### config.mk
export PLATFORM = asap7
export DESIGN_NAME = spike_rate_monitor
export DESIGN_NICKNAME = d
export VERILOG_FILES = /design/src/rtl/spike_mon_pkg.sv /design/src/rtl/spike_chan_counter.sv /design/src/rtl/spike_rate_monitor.sv
export SDC_FILE = /design/constraint.sdc
export NUM_CORES = 1
export LEC_CHECK = 0
export ABC_AREA = 1
export BUFFER_PORTS_ARGS = -buffer_cell BUFx4_ASAP7_75t_R
export CAP_MARGIN = 20
export CORE_AREA = 3 3 15.4 15.6
export CORNER = BC
export CTS_BUF_LIST = BUFx4_ASAP7_75t_R
export DETAILED_ROUTE_END_ITERATION = 8
export DIE_AREA = 0 0 18.4 18.6
export PLACE_DENSITY = 0.75
export SYNTH_ARGS = -nofsm -noshare
export SYNTH_HDL_FRONTEND = slang
export SYNTH_SLANG_ARGS = --single-unit
### constraint.sdc
# times in ps, capacitances in fF
create_clock -name clk -period 570 [get_ports clk]
set_input_delay 85.5 -clock clk [delete_from_list [all_inputs] [get_ports clk]]
set_output_delay 85.5 -clock clk [all_outputs]
set_load 2 [all_outputs]
### src/rtl/spike_mon_pkg.sv
// Shared state encoding, default widths and saturating-increment helper for the spike rate monitor.
// Latency: none (declarations only). Optional edge counting is selected by SPIKE_MON_EDGE_EN.
// Backpressure: none.
package spike_mon_pkg;

  typedef enum logic {
    ST_IDLE  = 1'b0,
    ST_COUNT = 1'b1
  } state_t;

  localparam int DEF_CNT_W = 8;
  localparam int DEF_WIN_W = 16;

  // Callers zero-extend their counter to 32 bits and pass their own ceiling.
  function automatic logic [31:0] sat_inc(input logic [31:0] val,
                                          input logic [31:0] max_val,
                                          input logic        inc);
    sat_inc = (inc && (val < max_val)) ? val + 32'd1 : val;
  endfunction

endpackage

### src/rtl/spike_chan_counter.sv
// One channel: saturating spike accumulator, sticky overflow, and snapshot taken on window close.
// Latency: snapshot/overflow update on the close edge. SPIKE_MON_EDGE_EN counts rising edges only.
// Backpressure: none; a spike is sampled every cycle clear is low.
module spike_chan_counter
  import spike_mon_pkg::*;
#(
  parameter int CNT_W = DEF_CNT_W
) (
  input  logic             clk,
  input  logic             rst_n,
  input  logic             clear,
  input  logic             close,
  input  logic             spike,
  output logic [CNT_W-1:0] snapshot,
  output logic             overflow
);

  localparam logic [CNT_W-1:0] CNT_MAX = '1;

  logic [CNT_W-1:0] acc;
  logic [CNT_W-1:0] acc_nxt;
  logic             ovf_acc;
  logic             hit;
  logic             ovf_hit;

`ifdef SPIKE_MON_EDGE_EN
  logic spike_prev;

  // Tracks the raw level across window boundaries so a held spike never recounts.
  always_ff @(posedge clk or negedge rst_n) begin
    if (!rst_n) begin
      spike_prev <= 1'b0;
    end else if (clear) begin
      spike_prev <= 1'b0;
    end else begin
      spike_prev <= spike;
    end
  end

  assign hit = spike & ~spike_prev;
`else
  assign hit = spike;
`endif

  assign acc_nxt = CNT_W'(sat_inc(32'(acc), 32'(CNT_MAX), hit));
  assign ovf_hit = hit && (acc == CNT_MAX);

  always_ff @(posedge clk or negedge rst_n) begin
    if (!rst_n) begin
      acc      <= '0;
      ovf_acc  <= 1'b0;
      snapshot <= '0;
      overflow <= 1'b0;
    end else if (clear) begin
      acc     <= '0;
      ovf_acc <= 1'b0;
    end else if (close) begin
      snapshot <= acc_nxt;
      overflow <= ovf_acc | ovf_hit;
      acc      <= '0;
      ovf_acc  <= 1'b0;
    end else begin
      acc     <= acc_nxt;
      ovf_acc <= ovf_acc | ovf_hit;
    end
  end

endmodule

### src/rtl/spike_rate_monitor.sv
// Per-channel spike counts over back-to-back programmable windows; one snapshot muxed to count_out.
// Latency: snapshot, window_done, overflow visible the cycle after close. Macro: SPIKE_MON_EDGE_EN.
// Backpressure: none; inputs sampled every cycle in COUNT, count_out combinational on ch_sel.
module spike_rate_monitor
  import spike_mon_pkg::*;
#(
  parameter int NUM_CH = 4,
  parameter int CNT_W  = DEF_CNT_W,
  parameter int WIN_W  = DEF_WIN_W,
  parameter int SEL_W  = 2
) (
  input  logic              clk,
  input  logic              rst_n,
  input  logic              enable,
  input  logic [NUM_CH-1:0] spikes,
  input  logic [WIN_W-1:0]  win_len,
  input  logic [SEL_W-1:0]  ch_sel,
  output logic [CNT_W-1:0]  count_out,
  output logic              count_valid,
  output logic              window_done,
  output logic [NUM_CH-1:0] overflow
);

  state_t           state;
  logic [WIN_W-1:0] wcnt;
  logic [WIN_W-1:0] wcnt_load;
  logic             clear;
  logic             close;
  logic [CNT_W-1:0] snap [NUM_CH];

  // A zero length behaves as a one-sample window.
  assign wcnt_load = (win_len == '0) ? '0 : win_len - WIN_W'(1);
  assign clear     = (state == ST_IDLE);
  assign close     = (state == ST_COUNT) && (wcnt == '0);

  always_ff @(posedge clk or negedge rst_n) begin
    if (!rst_n) begin
      state       <= ST_IDLE;
      wcnt        <= '0;
      window_done <= 1'b0;
      count_valid <= 1'b0;
    end else begin
      window_done <= 1'b0;
      case (state)
        ST_IDLE: begin
          if (enable) begin
            state <= ST_COUNT;
            wcnt  <= wcnt_load;
          end
        end
        ST_COUNT: begin
          if (close) begin
            window_done <= 1'b1;
            count_valid <= 1'b1;
            wcnt        <= wcnt_load;
          end else begin
            wcnt <= wcnt - WIN_W'(1);
          end
          // A close on the same edge still snapshots; validity restarts on IDLE entry.
          if (!enable) begin
            state       <= ST_IDLE;
            count_valid <= 1'b0;
          end
        end
        default: state <= ST_IDLE;
      endcase
    end
  end

  for (genvar i = 0; i < NUM_CH; i++) begin : g_ch
    spike_chan_counter #(
      .CNT_W(CNT_W)
    ) u_cnt (
      .clk      (clk),
      .rst_n    (rst_n),
      .clear    (clear),
      .close    (close),
      .spike    (spikes[i]),
      .snapshot (snap[i]),
      .overflow (overflow[i])
    );
  end

  always_comb begin
    count_out = '0;
    if (32'(ch_sel) < NUM_CH) begin
      count_out = snap[ch_sel];
    end
  end

endmodule

==> metrics.yaml, run 1 <==
synth-warning-count: 1
period_share: 0.5765
ys_types: 26
die_h_um: 18.60
slew_headroom: 0.2455
nets: 714
fp-row-count: 45
layout-drive-gt1-share: 0.2032
setup-violations-final: 0
wire_per_inst_um: 1.719
grt_pass1_vias: 4781
firstDrtPassIters: 4
dp.cells: 768
hold_buffers: 0
grt_max_degree: 92
h-tree-depth: 3
maxCapViolations: 0
diodes: 0
drt-initial-drc-count: 131
leakagePower_nw: 45.81
rrSetupSlack_ps: 241
critPathMaxFanout: 43
endpoint_kind: "register"
routed_wl_um: 1348
synth-seq-cells: 91
start_util: 0.5304
syn_area_um2: 79.69
slew_violations: 0
grt_pass1_wl_um: 2253
dp_hpwl_um: 1011
vias: 5019
r2r_cells: 8
ir_worst_vdd_uv: 1376
max_freq_ghz: 3.043
cp-startpoint: "wcnt[0]"
post_cts.repair.setup_buffers: 0
die_w_um: 18.40
reg2reg_to: "g_ch[0].u_cnt.snapshot[1]"
io_buffers: 38
endpoint: "g_ch[0].u_cnt.snapshot[1]"
gp_congestion: 0.5482
cts_sinks: 91
fin_tns_setup_ps: 0
core_area_um2: 150.2
synth.avg_cell_area_um2: 0.1388
clkSlewWorstSetupHoldPaths_ps: 19
viasPerCell: 6.402
final_util: 0.5989
skew_ps: 3.634
die_area_um2: 342.2
cts_buffers: 9
gr-total-overflow: 0
outcome: "finished, final reports clean"
cts_tree: "done"
worst_ep_required_time_ps: 605
rsz0062_at_grt: "no"
critPathLaunchType: "register"
ant_nets: 0
hold_viol: 0
clockRootBuffer: "BUFx4"
max-clock-path-buffers: 2
synth_seq_area_share: 0.4329
io_pins: 39
post_cts_resize_count: 0
min_period_ps: 328.6
final_cells: 784
tightest_slew_ps: 241.4
critical_path_class: "register to register"
area_delta_synth_final_pct: 12.92
critical_path_arrival_ps: 364
syn_inst: 574
hp-class: "primary input to register"
track_usage: 0.04893
drc: 0
power.density_nw_per_um2: 4696
insertion_delay_ps: 50
regToRegStartpoint: "wcnt[0]"
==> registers in the layout, indices dropped and copies added (netlist names) <==
register             flops
g_ch.u_cnt.snapshot     32
state                    1
g_ch.u_cnt.overflow      4
count_valid              1
g_ch.u_cnt.acc          32
g_ch.u_cnt.ovf_acc       4
wcnt                    16
window_done              1
==> cell usage after synthesis <==
| library cell | count | share of area |
|---|---|---|
| DFFASRHQNx1 | 91 | 0.43 |
| NOR2x1 | 84 | 0.092 |
| AOI21x1 | 58 | 0.085 |
| INVx1 | 58 | 0.032 |
| NAND2x1 | 58 | 0.064 |
| AO21x1 | 52 | 0.057 |
| AND2x2 | 44 | 0.048 |
| OAI21x1 | 27 | 0.040 |
| BUFx2 | 23 | 0.021 |
| AND3x1 | 17 | 0.019 |
| XNOR2x2 | 16 | 0.032 |
| AOI22x1 | 10 | 0.018 |
| XOR2x2 | 9 | 0.018 |
| NAND3x1 | 5 | 0.010 |
| OA21x2 | 5 | 0.0064 |
| NOR2x2 | 3 | 0.0055 |
| AND4x1 | 2 | 0.0026 |
| BUFx4f | 2 | 0.0029 |
| NAND2x2 | 2 | 0.0037 |
| OR2x2 | 2 | 0.0022 |
| AND2x4 | 1 | 0.0018 |
| AO31x2 | 1 | 0.0029 |
| BUFx3 | 1 | 0.0011 |
| INVx2 | 1 | 0.00073 |
| INVx3 | 1 | 0.00091 |
| TIEHIx1 | 1 | 0.00055 |
==> worst max-delay path, stage by stage (launching register included) <==
cell	delay, ps
DFFASRHQNx1	59
NAND2x1	19
NOR2x2	18
AND2x4	21
AND3x1	19
BUFx3	42
INVx3	51
AND2x2	34
AOI21x1	9
==> kinds of logic (layout without fill, tap and decap cells) <==
kind of cell              after synthesis  count (layout)  synth area share
and+or+nand+nor                       218             218            0.2486
other                                   1              91         0.0005488
buffers and inverters                  86             116           0.05854
xor gates and xnor gates               25              25           0.05031
AOI/OAI and AO/OA                     153             153            0.2091
DFF                                    91              91            0.4329
==> placed cells by master, fill, tap and decap left out, types with 2 or more instances in the layout <==
cell	count
INVx1	58
AND4x1	2
XNOR2x2	16
AO21x1	52
OAI21x1	27
AND2x2	44
NAND2x1	58
INVx4	2
BUFx4	50
INVx2	2
AOI21x1	58
DFFASRHQNx1	91
NAND3x1	5
NOR2x2	3
XOR2x2	9
AOI22x1	10
AND3x1	17
NAND2x2	2
OA21x2	5
TIEHIx1	91
OR2x2	2
NOR2x1	84
==> area by class of cell <==
type                       count  area, um2
clock buffer                  12      1.225
clock inverter                 4     0.3353
fill                         793      60.26
inverter                      60      2.668
multi-input combinational    396      40.49
sequential                    91      34.50
tap                           90      2.624
tie                           91      3.980
timing repair buffer          40      4.170
==> per-stage QoR <==
stage | power, W | area [um2] | worst slack (ps) | hold WS [ps]
final | 0.0004226 | 89.99 | 241.4 | 40.09
after global routing | 0.0004375 | 89.99 | 239.3 | 35.90
after CTS | 0.0004249 | 89.99 | 256.2 | 38.04
after detailed placement | 0.0002912 | 88.43 | 261.6 | 42.16
after global placement | 0.0002894 | 88.22 | 219.4 | 42.02
after floorplan | 0.0002702 | 83.63 | 293.8 | 37.31
==> worst min path at each step <==
stage / slack [ps] / cells past startpoint / startpoint / endpoint
6_report: 40 / 1 / enable / state
5_1_grt: 36 / 1 / enable / state
4_1_cts: 38 / 1 / enable / state
3_5_place_dp: 42 / 1 / count_valid / count_valid
3_3_place_gp: 42 / 1 / count_valid / count_valid
2_1_floorplan: 37 / 1 / count_valid / count_valid
==> report_power, final <==
group / switching [W] / leakage (nW) / total [W] / internal [W]
logic: 0.0000522 / 34.3 / 0.0000923 / 0.0000400
registers: 0.0000127 / 10.3 / 0.000194 / 0.000181
clock network: 0.0000822 / 1.16 / 0.000137 / 0.0000543
total: 0.000147 / 45.8 / 0.000423 / 0.000275
==> per-layer routing <==
metal / global-route usage / vias to the layer above / routed length (um)
M5: 0.01744 / 0 / 31
M4: 0.01814 / 22 / 124
M3: 0.09394 / 211 / 658
M2: 0.1094 / 2819 / 534
M7: 0 / - / 0
M1: - / 1967 / -
M6: 0 / 0 / 0
Note: power is estimated with default switching activity, not from simulation.
==> run 2: changes to the inputs <==
clock period = 310 ps   (was 570 ps; I/O delays follow)
==> metrics.yaml, run 2 (synthesis results as in run 1) <==
outcome: "finished, final reports clean"  # unchanged
hold_start: "enable"  # unchanged
grt_max_degree: 92  # unchanged
min_period_ps: 278.3  # was 328.6 ps
gp_congestion: 0.5398  # was 0.5482
dp.cells: 771  # was 768
critical_path_class: "register to register"  # unchanged
clkSlewWorstSetupHoldPaths_ps: 20  # was 19 ps
rsz0062_at_grt: "no"  # unchanged
dp_worst_setup_slack_ps: 35.35  # was 261.6 ps
viasPerCell: 6.325  # was 6.402
dp_hpwl_um: 1039  # was 1011 um
leakagePower_nw: 46.00  # was 45.81 nW
critical_path_arrival_ps: 320  # was 364 ps
insertion_delay_ps: 49  # was 50 ps
max_freq_ghz: 3.593  # was 3.043 GHz
reg_top3: "g_ch.u_cnt.acc: 32 flops, g_ch.u_cnt.snapshot: 32 flops, wcnt: 16 flops"  # unchanged
cp-startpoint: "wcnt[0]"  # unchanged
multi_input_area_um2: 40.49  # unchanged
critPathLaunchType: "register"  # unchanged
ir_worst_vdd_uv: 3001  # was 1376 uV
wire_per_inst_um: 1.717  # was 1.719 um
tightest_slew_ps: 214.2  # was 241.4 ps
max-clock-path-buffers: 2  # unchanged
drc: 0  # unchanged
grt.m4_usage: 0.01758  # was 0.01814
die_w_um: 18.40  # unchanged
m4_length_um: 123  # was 124 um
cts_buffers: 9  # unchanged
clkPwrFrac: 0.315  # was 0.323
layout-drive-gt1-share: 0.2077  # was 0.2032
setup_ws_ps: 31.71  # was 241.4 ps
diodes: 0  # unchanged
worst_ep_required_time_ps: 352  # was 605 ps
die_area_um2: 342.2  # unchanged
track_usage: 0.04884  # was 0.04893
hold_viol: 0  # unchanged
slew_headroom: 0.3305  # was 0.2455
drt-initial-drc-count: 106  # was 131
clockRootBuffer: "BUFx4"  # unchanged
io_buffers: 38  # unchanged
grt_pass1_vias: 4732  # was 4781
dr_wl_m3_um: 665  # was 658 um
skew_ps: 3.175  # was 3.634 ps
area.sequential_um2: 34.50  # unchanged
ant_nets: 0  # unchanged
final_cells: 788  # was 784
io_pins: 39  # unchanged
critPathMaxFanout: 14  # was 43
core_area_um2: 150.2  # unchanged
vias: 4984  # was 5019
area_delta_synth_final_pct: 13.23  # was 12.92%
fp-row-count: 45  # unchanged
grt_pass1_wl_um: 2248  # was 2253 um
gr-total-overflow: 0  # unchanged
setup-violations-final: 0  # unchanged
power_frac_seq: 0.465  # was 0.459
endpoint_kind: "register"  # unchanged
start_util: 0.5304  # unchanged
switching_share: 0.3508  # was 0.3481
routed_wl_um: 1353  # was 1348 um
regToRegStartpoint: "wcnt[0]"  # unchanged
power.density_nw_per_um2: 8484  # was 4696 nW/um2
firstDrtPassIters: 4  # unchanged
hold_ws_ps: 13.97  # was 40.09 ps
hp-class: "primary input to register"  # unchanged
die_h_um: 18.60  # unchanged
fin_tns_setup_ps: 0  # unchanged
period_share: 0.8977  # was 0.5765
n_fill_cell: 804  # was 793
final_cell_mix: "91 x DFFASRHQNx1, 91 x TIEHIx1, 84 x NOR2x1"  # unchanged
internal-power_w: 0.0004969  # was 0.0002754 W
use_m3: 0.09716  # was 0.09394
routedLengthm2_um: 532  # was 534 um
cts_tree: "done"  # unchanged
gr-max-usage-layer: "M2"  # unchanged
slew_violations: 0  # unchanged
maxCapViolations: 0  # unchanged
switchingPower_w: 0.0002686  # was 0.0001471 W
cts_sinks: 91  # unchanged
nets: 718  # was 714
h-tree-depth: 3  # unchanged
use_m2: 0.1082  # was 0.1094
comb_power_share: 0.220  # was 0.218
power_w: 0.0007655  # was 0.0004226 W
-- run 2: cell types whose count changed in the layout (fill, tap and decap cells not counted), sizes merged --
cell  previous run  this run
INV             64        65
BUF             52        55
-- run 2: path summary, 6_finish.rpt --
kind | slack [ps] | depth (start not counted) | endpoint
min in group asynchronous | 18 | 1 | g_ch[0].u_cnt.acc[4]
max in group asynchronous | 231 | 1 | wcnt[11]
worst min register to register | 43 | 1 | count_valid
worst min-delay path | 14 | 2 | state
worst max register to register | 32 | 8 | wcnt[15]
worst max-delay path | 32 | 8 | wcnt[15]
-- run 2: stage by stage --
stage | area (um2) | utilization
4_1_cts | 90.16 | 0.6001
3_5_place_dp | 88.69 | 0.5903
2_1_floorplan | 83.63 | -
6_report | 90.24 | 0.6006
3_3_place_gp | 88.69 | 0.5903
5_1_grt | 90.24 | 0.6006
-- run 2: power groups by stage --
stage	registers [W]	logic, W	clock network (W)
after floorplan	0.000362	0.000135	0
after global placement	0.000365	0.000166	0
after detailed placement	0.000366	0.000168	0
after CTS	0.000356	0.000168	0.000245
after global routing	0.000357	0.000177	0.000256
final	0.000356	0.000168	0.000241
-- run 2: metal layers --
metal,vias up,share of wire
M5,2,0.022
M4,18,0.091
M3,204,0.49
M1,1975,-
M2,2785,0.39
M7,-,0
M6,0,0.0015
-- run 2: layout make-up --
class | count | area share
clock buffer | 11 | 0.01244
clock inverter | 5 | 0.003878
inverter | 60 | 0.02957
multi-input combinational | 396 | 0.4487
sequential | 91 | 0.3823
tap | 90 | 0.02908
tie | 91 | 0.04411
timing repair buffer | 44 | 0.04993
-- run 2: worst max-delay path: stages (launching register included) --
cell and delay, ps:
DFFASRHQNx1 60, NAND2x1 24, NOR2x2 20, AND2x4 24
AOI21x1 38, INVx2 41, BUFx3 36, NAND3x1 15
AOI22x1 8
-- run 2: repair_timing --
action,in CTS,in global routing
setup buffers,0,0
endpoints found under the setup margin,0,0
hold buffers,0,1
hold endpoints to repair,0,1
gates resized for setup,0,0
